===== config.mk =====
export PLATFORM = ihp-sg13g2
export DESIGN_NAME = sad_min_tracker
export DESIGN_NICKNAME = d
export VERILOG_FILES = /design/src/rtl/vbsme_pkg.sv /design/src/rtl/sad_compare_select.sv /design/src/rtl/sad_min_tracker.sv
export SDC_FILE = /design/constraint.sdc
export NUM_CORES = 1
export LEC_CHECK = 0
export BUFFER_PORTS_ARGS = -buffer_cell sg13g2_buf_2
export CAP_MARGIN = 20
export CORE_MARGIN = 20
export CORE_UTILIZATION = 45
export DETAILED_ROUTE_END_ITERATION = 12
export PLACE_DENSITY = 0.81
export SETUP_SLACK_MARGIN = 0.2
export SLEW_MARGIN = 10
export SYNTH_ARGS = -nofsm -noshare
export SYNTH_HDL_FRONTEND = slang
export SYNTH_SLANG_ARGS = --single-unit

===== constraint.sdc =====
create_clock -name i_clk -period 3.1 [get_ports i_clk]
set_clock_uncertainty 0.2 [all_clocks]
set_input_delay 0.62 -clock i_clk [delete_from_list [all_inputs] [get_ports i_clk]]
set_output_delay 0.62 -clock i_clk [all_outputs]
set_load 0.01 [all_outputs]

===== src/rtl/vbsme_pkg.sv =====
// Shared widths, sizes and FSM encoding for the block-matching motion search.
package vbsme_pkg;
    localparam int DATA_W = 32;
    localparam logic [DATA_W-1:0] SAD_MAX = '1;
    localparam int NUM_CAND = 3721;
    localparam int CNT_W = 12;

    typedef enum logic [1:0] {
        IDLE = 2'd0,
        RUN  = 2'd1,
        DONE = 2'd2
    } state_t;
endpackage


===== src/rtl/sad_compare_select.sv =====
// Strict-less SAD compare and 3-word select between candidate and stored best.
module sad_compare_select #(
    parameter int DATA_W = vbsme_pkg::DATA_W
) (
    input  logic [DATA_W-1:0] i_cand_sad,
    input  logic [DATA_W-1:0] i_cand_row,
    input  logic [DATA_W-1:0] i_cand_col,
    input  logic [DATA_W-1:0] i_best_sad,
    input  logic [DATA_W-1:0] i_best_row,
    input  logic [DATA_W-1:0] i_best_col,
    output logic [DATA_W-1:0] o_next_sad,
    output logic [DATA_W-1:0] o_next_row,
    output logic [DATA_W-1:0] o_next_col
);
    logic w_take;

    // Strict compare: on a tie the earlier (stored) candidate wins.
    assign w_take     = (i_cand_sad < i_best_sad);
    assign o_next_sad = w_take ? i_cand_sad : i_best_sad;
    assign o_next_row = w_take ? i_cand_row : i_best_row;
    assign o_next_col = w_take ? i_cand_col : i_best_col;
endmodule


===== src/rtl/sad_min_tracker.sv =====
// Running-minimum tracker over one search window of (SAD, row, col) candidates.
// state | meaning: IDLE = no window yet; RUN = accepting candidates; DONE = Best* final.
module sad_min_tracker #(
    parameter int DATA_W   = vbsme_pkg::DATA_W,
    parameter int NUM_CAND = vbsme_pkg::NUM_CAND,
    parameter int CNT_W    = vbsme_pkg::CNT_W
) (
    input  logic              i_clk,
    input  logic              i_rst,
    input  logic              i_start,
    input  logic              i_cand_valid,
    output logic              o_cand_ready,
    input  logic [DATA_W-1:0] i_cand_sad,
    input  logic [DATA_W-1:0] i_cand_row,
    input  logic [DATA_W-1:0] i_cand_col,
    output logic [DATA_W-1:0] o_best_sad,
    output logic [DATA_W-1:0] o_best_row,
    output logic [DATA_W-1:0] o_best_col,
    output logic              o_busy,
    output logic              o_done
);
    import vbsme_pkg::*;

    localparam logic [CNT_W-1:0] LAST_IDX = CNT_W'(NUM_CAND - 1);

    state_t            r_state;
    state_t            w_state_next;
    logic [CNT_W-1:0]  r_count;
    logic [DATA_W-1:0] r_best_sad;
    logic [DATA_W-1:0] r_best_row;
    logic [DATA_W-1:0] r_best_col;
    logic [DATA_W-1:0] w_next_sad;
    logic [DATA_W-1:0] w_next_row;
    logic [DATA_W-1:0] w_next_col;
    logic              w_accept;
    logic              w_begin;

    assign o_cand_ready = (r_state == RUN);
    assign o_busy       = (r_state == RUN);
    assign o_done       = (r_state == DONE);
    assign o_best_sad   = r_best_sad;
    assign o_best_row   = r_best_row;
    assign o_best_col   = r_best_col;

    assign w_accept = i_cand_valid && (r_state == RUN);
    assign w_begin  = i_start && ((r_state == IDLE) || (r_state == DONE));

    sad_compare_select #(.DATA_W(DATA_W)) u_cmp_sel (
        .i_cand_sad (i_cand_sad),
        .i_cand_row (i_cand_row),
        .i_cand_col (i_cand_col),
        .i_best_sad (r_best_sad),
        .i_best_row (r_best_row),
        .i_best_col (r_best_col),
        .o_next_sad (w_next_sad),
        .o_next_row (w_next_row),
        .o_next_col (w_next_col)
    );

    always_comb begin
        w_state_next = r_state;
        case (r_state)
            IDLE:    if (i_start) w_state_next = RUN;
            RUN:     if (w_accept && (r_count == LAST_IDX)) w_state_next = DONE;
            DONE:    if (i_start) w_state_next = RUN;
            default: w_state_next = IDLE;
        endcase
    end

    always_ff @(posedge i_clk or posedge i_rst) begin
        if (i_rst) begin
            r_state    <= IDLE;
            r_count    <= '0;
            r_best_sad <= '1;
            r_best_row <= '0;
            r_best_col <= '0;
        end else begin
            r_state <= w_state_next;
            if (w_begin) begin
                r_count    <= '0;
                r_best_sad <= '1;
                r_best_row <= '0;
                r_best_col <= '0;
            end else if (w_accept) begin
                r_count    <= r_count + 1'b1;
                r_best_sad <= w_next_sad;
                r_best_row <= w_next_row;
                r_best_col <= w_next_col;
            end
        end
    end
endmodule


==> out/results.ini, run 1 <==
[critical_path]
crit_chain = buf_2, xor2_1, and4_1, and4_1, nand4_1, o21ai_1, buf_2, buf_2, buf_1, mux2_1
worst_path_max_delay_cell = and4_1
reg2reg_to = o_best_row[2]
cp-start-kind = input pin
path_class = in2reg
endpoint_kind = flip-flop
crit_arrival_ns = 2.18
rr_startpoint = o_best_sad[27]
worstPathMaxFanout = 8
cpMostUsedCell = buf_2
r2r_cells = 9
cp_top_family = buffers and inverters
cp_num_buf_inv = 4
worst_path_largest_cell_delay_ns = 0.20
worst-r2r-setup-slack_ns = 1.07
crit_required_ns = 3.08

[placement]
dpl.hpwl_um = 17900
place.gp.congestion = 0.584
numPortBuffers = 198
placed_cell_area_mm2 = 0.0120

[layout]
multiInputGateArea_mm2 = 0.00408
nNetsFinal = 889
area_growth_pct = 24.1
drive_gt1_frac = 0.289
fillers = 1196
stdcell_area_mm2 = 0.0128
diodes = 0
final-seq-area_mm2 = 0.00539

[global_routing]
grt_pass1_wl_um = 32800
grt_max_degree = 17
antenna_found_initial = 0
track_usage = 0.0788
grt_overflow_total = 0
grt_pass1_vias = 4739

[timing]
slew_viol_final = 0
rsz0062_at_grt = false
period_share = 0.709
hold_violations = 0
holdWs_ns = 0.151
setup_viol = 0
fanout_violations = 1
tns_ns = 0
finalCriticalPeriod_ns = 2.20
worst_pin_slew_ns = 0.426
clock.fmax_mhz = 455
slew_headroom = 0.830

[drt]
drt-total-wl_um = 21600
wire_per_inst_um = 27.3
via_per_inst = 5.50
ant_nets = 0
drcViolationCount = 0
vias = 4342
first_pass_iters = 4
drt-initial-drc-count = 191

[floorplanning]
die_h_um = 191
initial_core_util = 0.463
die_w_um = 191
rows = 39
tap_cells = 0
die-area_mm2 = 0.0366
core_mm2 = 0.0223
ios = 199

[clock_network]
htreeDepth = 4
post_cts_resized = 0
cts_setup_buffers = 0
clock-sinks = 110
cts.path.max_buffers = 2
clk_pin_slew_ns = 0.03
numCtsBuffers = 17
cts_tree = done
cts-root-buf = buf_8
holdBufCountCts = 0
clock_latency_ns = 0.30

[status]
failed_checks = fanout limit
status = finished, violations left

[yosys]
synth.top_cell.area_share = 0.523
synth_seq_cells = 110
syn_nets = 643
synth_area_per_cell_um2 = 19.0
synth_area_mm2 = 0.0103
yosysWarnings = 1
synth_cell_type_count = 28
synthFlopType = dfrbpq_1
synth.area.top_cells = dfrbpq_1 (52%), mux2_1 (16%), and2_1 (6.1%)
ys_seq_area_frac = 0.523
synth_cells = 543
yosysTopAreaCell = dfrbpq_1

[pwr]
ir_drop_v = 0.00539
p_leak_nw = 684
p_per_area_mw_per_mm2 = 489

[worst_hold_path]
min_path_cells = 2
min-delay-start = r_count[7]
hold_path.class = reg2reg
hold_path_end = r_count[7]

[flow_run]
maxCapViolCount = 0

## worst max path at each step
stage | depth (start not counted) | to | slack (ns) | start
global route | 10 | o_best_sad[10] | 0.76 | i_cand_sad[10]
floorplan | 10 | o_best_col[0] | 1.07 | i_cand_sad[28]
detailed placement | 11 | o_best_row[2] | 0.60 | i_cand_sad[10]
global placement | 10 | o_best_col[30] | 0.65 | i_cand_sad[24]
finish | 10 | o_best_row[2] | 0.90 | i_cand_sad[27]
CTS | 11 | o_best_row[2] | 0.91 | i_cand_sad[10]
## through the flow
step / utilization / total power [mW] / worst slack (ns) / std cells
after CTS: 0.574 / 6.31 / 0.914 / 789
after global routing: 0.574 / 6.57 / 0.763 / 789
after global placement: 0.540 / 5.07 / 0.651 / 770
final: 0.574 / 6.25 / 0.902 / 789
after floorplan: - / 4.46 / 1.07 / 543
after detailed placement: 0.540 / 5.13 / 0.598 / 770
## state kept, by name (all words and copies together) (netlist names)
signal / cells
r_count: 12
o_best_row: 32
o_best_col: 32
r_state: 2
o_best_sad: 32
## layout by cell type (no fill, tap or decap), drive strengths merged
cell    instances
o21ai          22
dfrbpq        110
nor3            6
xnor2          15
inv            70
xor2           12
or2             1
and4            3
mux2           96
nand2          13
nand4           5
nand3           9
and2           69
a221oi          5
nor2b           2
a21oi           8
nor4            6
nand2b          3
a22oi           7
nand3b          1
nor2           57
buf           269
## power by group
group / internal (mW) / switching, mW
clock network: 0.774 / 0.386
registers: 2.83 / 0.273
logic: 1.12 / 0.867
total: 4.73 / 1.53
## per-layer routing
layer,share of wire,wire [um],vias up,GRT usage
Metal1,-,-,2356,-
Metal3,0.44,9410,56,0.124
Metal4,0.0097,210,0,0
Metal5,0,0,-,0
Metal2,0.55,12000,1930,0.200
## final cells by class
class                      count  area share
clock inverter                 2    0.000851
multi-input combinational    340       0.319
inverter                      68      0.0295
timing repair buffer         252       0.171
clock buffer                  17      0.0586
sequential                   110       0.421
## kinds of logic after synthesis
family | Yosys count | share of synthesized area
simple gates | 175 | 0.147
flops | 110 | 0.523
buf+inv | 93 | 0.0822
xor+xnor | 27 | 0.0380
compound gates | 42 | 0.0408
mux | 96 | 0.170
## worst register-to-register path, stage delays in order (launching register included)
cell and delay, ns:
dfrbpq_1 0.22, xor2_1 0.14, and4_1 0.17, and4_1 0.20
nand4_1 0.11, o21ai_1 0.17, buf_2 0.18, buf_2 0.16
buf_1 0.18, mux2_1 0.20
## Yosys cell counts (7+ instances only)
library cell	count
dfrbpq_1	110
mux2_1	90
and2_1	69
inv_1	65
nor2_1	57
o21ai_1	22
xnor2_1	15
buf_1	13
nand2_1	13
xor2_1	12
nand3_1	9
a21oi_1	8
a22oi_1	7
Power figures use the tool's default switching activity.
==> run 2, diff against run 1 <==
--- a/config.mk
+++ b/config.mk
@@ -10,7 +10,7 @@
 export CORE_MARGIN = 20
 export CORE_UTILIZATION = 45
 export DETAILED_ROUTE_END_ITERATION = 12
-export PLACE_DENSITY = 0.81
+export PLACE_DENSITY = 0.84
 export SETUP_SLACK_MARGIN = 0.2
 export SLEW_MARGIN = 10
 export SYNTH_ARGS = -nofsm -noshare
==> constraint.sdc (replaced) <==
create_clock -name i_clk -period 1.95 [get_ports i_clk]
set_clock_uncertainty 0.2 [all_clocks]
set_input_delay 0.39 -clock i_clk [delete_from_list [all_inputs] [get_ports i_clk]]
set_output_delay 0.39 -clock i_clk [all_outputs]
set_load 0.01 [all_outputs]
==> out/results.ini, run 2 (synthesized netlist as in run 1, its figures left out) <==
[timing]
setup_viol = 0
rsz0062_at_grt = true
hold_violations = 0
clock.fmax_mhz = 550
fanout_violations = 1
finalCriticalPeriod_ns = 1.82
finalWorstSetupSlack_ns = 0.131
slew_headroom = 0.812
period_share = 0.933
slew_viol_final = 0
worst_pin_slew_ns = 0.472

[drt]
drt-total-wl_um = 22700
ant_nets = 0
vias = 4588
first_pass_iters = 4
via_per_inst = 5.47
drt-initial-drc-count = 193
drcViolationCount = 0
wire_per_inst_um = 27.0

[placement]
numPortBuffers = 198
pre_cts_slack_ns = -0.362
place_inst = 806
placed_cell_area_mm2 = 0.0125
place.gp.congestion = 0.582
dpl.hpwl_um = 18400

[floorplanning]
die-area_mm2 = 0.0366
die_h_um = 191
core_mm2 = 0.0223
rows = 39
initial_core_util = 0.463
die_w_um = 191
ios = 199
tap_cells = 0

[status]
status = finished, violations left
failed_checks = fanout limit

[layout]
final_common_cell = buf_2
final_cell_mix = buf_2 (208), dfrbpq_1 (104), mux2_1 (90)
postLayoutCoreUtil = 0.611
stdcell_count = 838
drive_gt1_frac = 0.322
fillers = 1138
stdcell_area_mm2 = 0.0136
nNetsFinal = 938
area_growth_pct = 32.0
diodes = 0

[critical_path]
cp-start-kind = flip-flop
endpoint_kind = flip-flop
worstPathMaxFanout = 8
path_class = reg2reg
r2r_cells = 10
crit_arrival_ns = 1.80
crit_required_ns = 1.93

[clock_network]
holdBufCountCts = 0
clock_latency_ns = 0.30
numCtsBuffers = 17
htreeDepth = 4
cts.path.max_buffers = 2
clk_pin_slew_ns = 0.03
cts_tree = done
cts-root-buf = buf_8
clock-sinks = 110

[worst_hold_path]
hold_path.class = in2reg
min_path_cells = 2

[pwr]
p_per_area_mw_per_mm2 = 763
p_leak_nw = 648
ir_drop_v = 0.00657

[global_routing]
track_usage = 0.0824
grt_pass1_vias = 4949
grt_max_degree = 17
grt_pass1_wl_um = 34300
grt_overflow_total = 0
antenna_found_initial = 0

[flow_run]
maxCapViolCount = 0

-- run 2: area by class of cell --
class / count / area, um^2 / area share
clock inverters: 2 / 10.9 / 0.000800
repair buffers: 301 / 2960 / 0.218
inverters: 68 / 381 / 0.0280
flip-flops and latches: 110 / 5400 / 0.397
clock buffers: 17 / 749 / 0.0550
multi-input cells: 340 / 4110 / 0.302
-- run 2: what timing repair did --
item | in CTS | in global routing
setup buffers | 6 | 7
pin swaps | 7 | 6
setup endpoints to repair | 82 | 95
resized for setup | 20 | 10
-- run 2: where the power goes --
group	switching, mW	internal (mW)
Clock	0.619	1.23
Sequential	0.430	4.51
Combinational	1.50	2.10
Total	2.55	7.84
-- run 2: worst paths after layout --
| check | slack (ns) | end | startpoint |
|---|---|---|---|
| setup / recovery | 0.13 | o_best_row[20] | o_best_sad[29] |
| hold reg to reg | 0.14 | r_count[11] | r_count[11] |
| hold / removal | 0.08 | o_best_row[25] | i_cand_row[25] |
| max in group asynchronous | 0.94 | o_best_col[20] | i_rst |
| setup reg to reg | 0.13 | o_best_row[20] | o_best_sad[29] |
| min in group asynchronous | 0.25 | o_best_col[24] | i_rst |
-- run 2: critical path, stage by stage (launching register included) --
cell and delay (ns):
dfrbpq_1 0.19, inv_2 0.04, a221oi_1 0.18, and4_2 0.25, nand4_1 0.13, o21ai_1 0.14, buf_4 0.15, buf_16 0.09
buf_1 0.08, buf_8 0.09, mux2_1 0.15
-- run 2: routing by layer --
metal	GRT usage	wire length, um	vias up
Metal5	0	0	-
Metal3	0.126	9600	70
Metal4	0	354	0
Metal1	-	-	2458
Metal2	0.213	12700	2060
-- run 2: metrics by stage --
step                power [mW]  hold slack [ns]  setup TNS, ns
global route              10.9           0.0340              0
global placement          8.22            0.129          -3.41
finish                    10.4           0.0827              0
CTS                       10.4           0.0708              0
detailed placement        8.33            0.123         -13.44
floorplan                 7.09            0.109              0
==> run 3, diff against run 2 <==
--- a/config.mk
+++ b/config.mk
@@ -11,6 +11,7 @@
 export CORE_UTILIZATION = 45
 export DETAILED_ROUTE_END_ITERATION = 12
 export PLACE_DENSITY = 0.84
+export REMOVE_ABC_BUFFERS = 1
 export SETUP_SLACK_MARGIN = 0.2
 export SLEW_MARGIN = 10
 export SYNTH_ARGS = -nofsm -noshare
==> out/results.ini, run 3 (synthesized netlist as in run 1, its figures left out) <==
[status]
status = finished, violations left
failed_checks = fanout limit

[pwr]
p_per_area_mw_per_mm2 = 772
p_leak_nw = 652
ir_drop_v = 0.00604
report.power.total_mw = 10.6

[timing]
worst_pin_slew_ns = 0.412
fanout_violations = 1
period_share = 0.890
slew_headroom = 0.836
finalWorstSetupSlack_ns = 0.214
rsz0062_at_grt = true
setup_viol = 0
finalCriticalPeriod_ns = 1.74
hold_violations = 0
clock.fmax_mhz = 576
slew_viol_final = 0

[global_routing]
antenna_found_initial = 0
use_metal3 = 0.129
metal4_usage = 0
grt_max_degree = 17
busiest_layer = Metal2
track_usage = 0.0807
grt_pass1_wl_um = 33400
grt_pass1_vias = 4757
use_metal2 = 0.202
grt_overflow_total = 0

[clock_network]
numCtsBuffers = 17
htreeDepth = 4
cts-root-buf = buf_8
clk_pin_slew_ns = 0.03
cts.path.max_buffers = 2
cts_tree = done
clock-sinks = 110
clock_latency_ns = 0.29

[placement]
place.gp.congestion = 0.573
pre_cts_slack_ns = -0.133
numPortBuffers = 198
place_inst = 792
dpl.hpwl_um = 18500
placed_cell_area_mm2 = 0.0125

[critical_path]
crit_arrival_ns = 1.71
crit_required_ns = 1.92
endpoint_kind = flip-flop
cp-start-kind = flip-flop
reg2reg_to = o_best_col[18]
rr_startpoint = o_best_sad[10]
path_class = reg2reg
worstPathMaxFanout = 8
worst-r2r-setup-slack_ns = 0.21
r2r_cells = 10

[floorplanning]
die_w_um = 191
core_mm2 = 0.0223
die-area_mm2 = 0.0366
rows = 39
initial_core_util = 0.463
tap_cells = 0
ios = 199
die_h_um = 191

[drt]
wire_per_inst_um = 27.5
drcViolationCount = 0
drt-initial-drc-count = 216
drt-total-wl_um = 22600
ant_nets = 0
via_per_inst = 5.44
first_pass_iters = 4
vias = 4468

[layout]
diodes = 0
area_growth_pct = 33.2
final_common_cell = buf_2
stdcell_count = 821
drive_gt1_frac = 0.323
stdcell_area_mm2 = 0.0137
nNetsFinal = 921
final_cell_mix = buf_2 (206), dfrbpq_1 (104), mux2_1 (90)

[worst_hold_path]
hold_path_end = o_best_row[25]
hold_path.class = in2reg
min_path_cells = 2
min-delay-start = i_cand_row[25]

[flow_run]
maxCapViolCount = 0

## run 3: how the worst max path moves through the flow
stage	to	from
final	o_best_col[18]	o_best_sad[10]
after global routing	o_best_row[15]	o_best_sad[29]
after CTS	o_best_sad[29]	o_best_sad[10]
after detailed placement	o_best_sad[29]	i_cand_sad[10]
after global placement	o_best_col[23]	i_cand_sad[6]
after floorplan	o_best_col[31]	i_cand_sad[28]
## run 3: layer usage
metal   wire, um  vias to the layer above  share of wire
Metal1         -                     2425              -
Metal2     12200                     1993           0.54
Metal4       238                        0          0.011
Metal5         0                        -              0
Metal3     10100                       50           0.45
## run 3: final cells by class
cell class                      count  area [um^2]
Clock buffer                       17          749
Clock inverter                      2         10.9
Fill cell                        1111         8550
Inverter                           68          379
Multi-Input combinational cell    340         4100
Sequential cell                   110         5400
Timing Repair Buffer              284         3100
## run 3: per-stage QoR
| stage | setup TNS, ns | hold slack [ns] | utilization |
|---|---|---|---|
| floorplan | -397.12 | 0.109 | - |
| global placement | -5.62 | 0.131 | 0.559 |
| detailed placement | -8.53 | 0.127 | 0.559 |
| CTS | 0 | 0.0671 | 0.596 |
| global route | 0 | 0.0661 | 0.616 |
| finish | 0 | 0.0887 | 0.616 |
## run 3: critical path: stages, from the launching register on
cell and delay, ns:
dfrbpq_1 0.20, xnor2_1 0.12, nor3_2 0.14, o21ai_1 0.07, nor3_1 0.16, nor4_2 0.08, o21ai_1 0.17, buf_2 0.15
buf_16 0.10, buf_16 0.08, mux2_1 0.16
## run 3: timing repair
action,in CTS,in global routing
hold buffers,0,0
pin swaps,5,4
resized for setup,12,26
setup buffers,1,9
endpoints found under the setup margin,86,96
## run 3: where the power goes
| group | switching [mW] | internal [mW] |
|---|---|---|
| Combinational | 1.50 | 2.29 |
| Clock | 0.624 | 1.23 |
| Sequential | 0.440 | 4.51 |
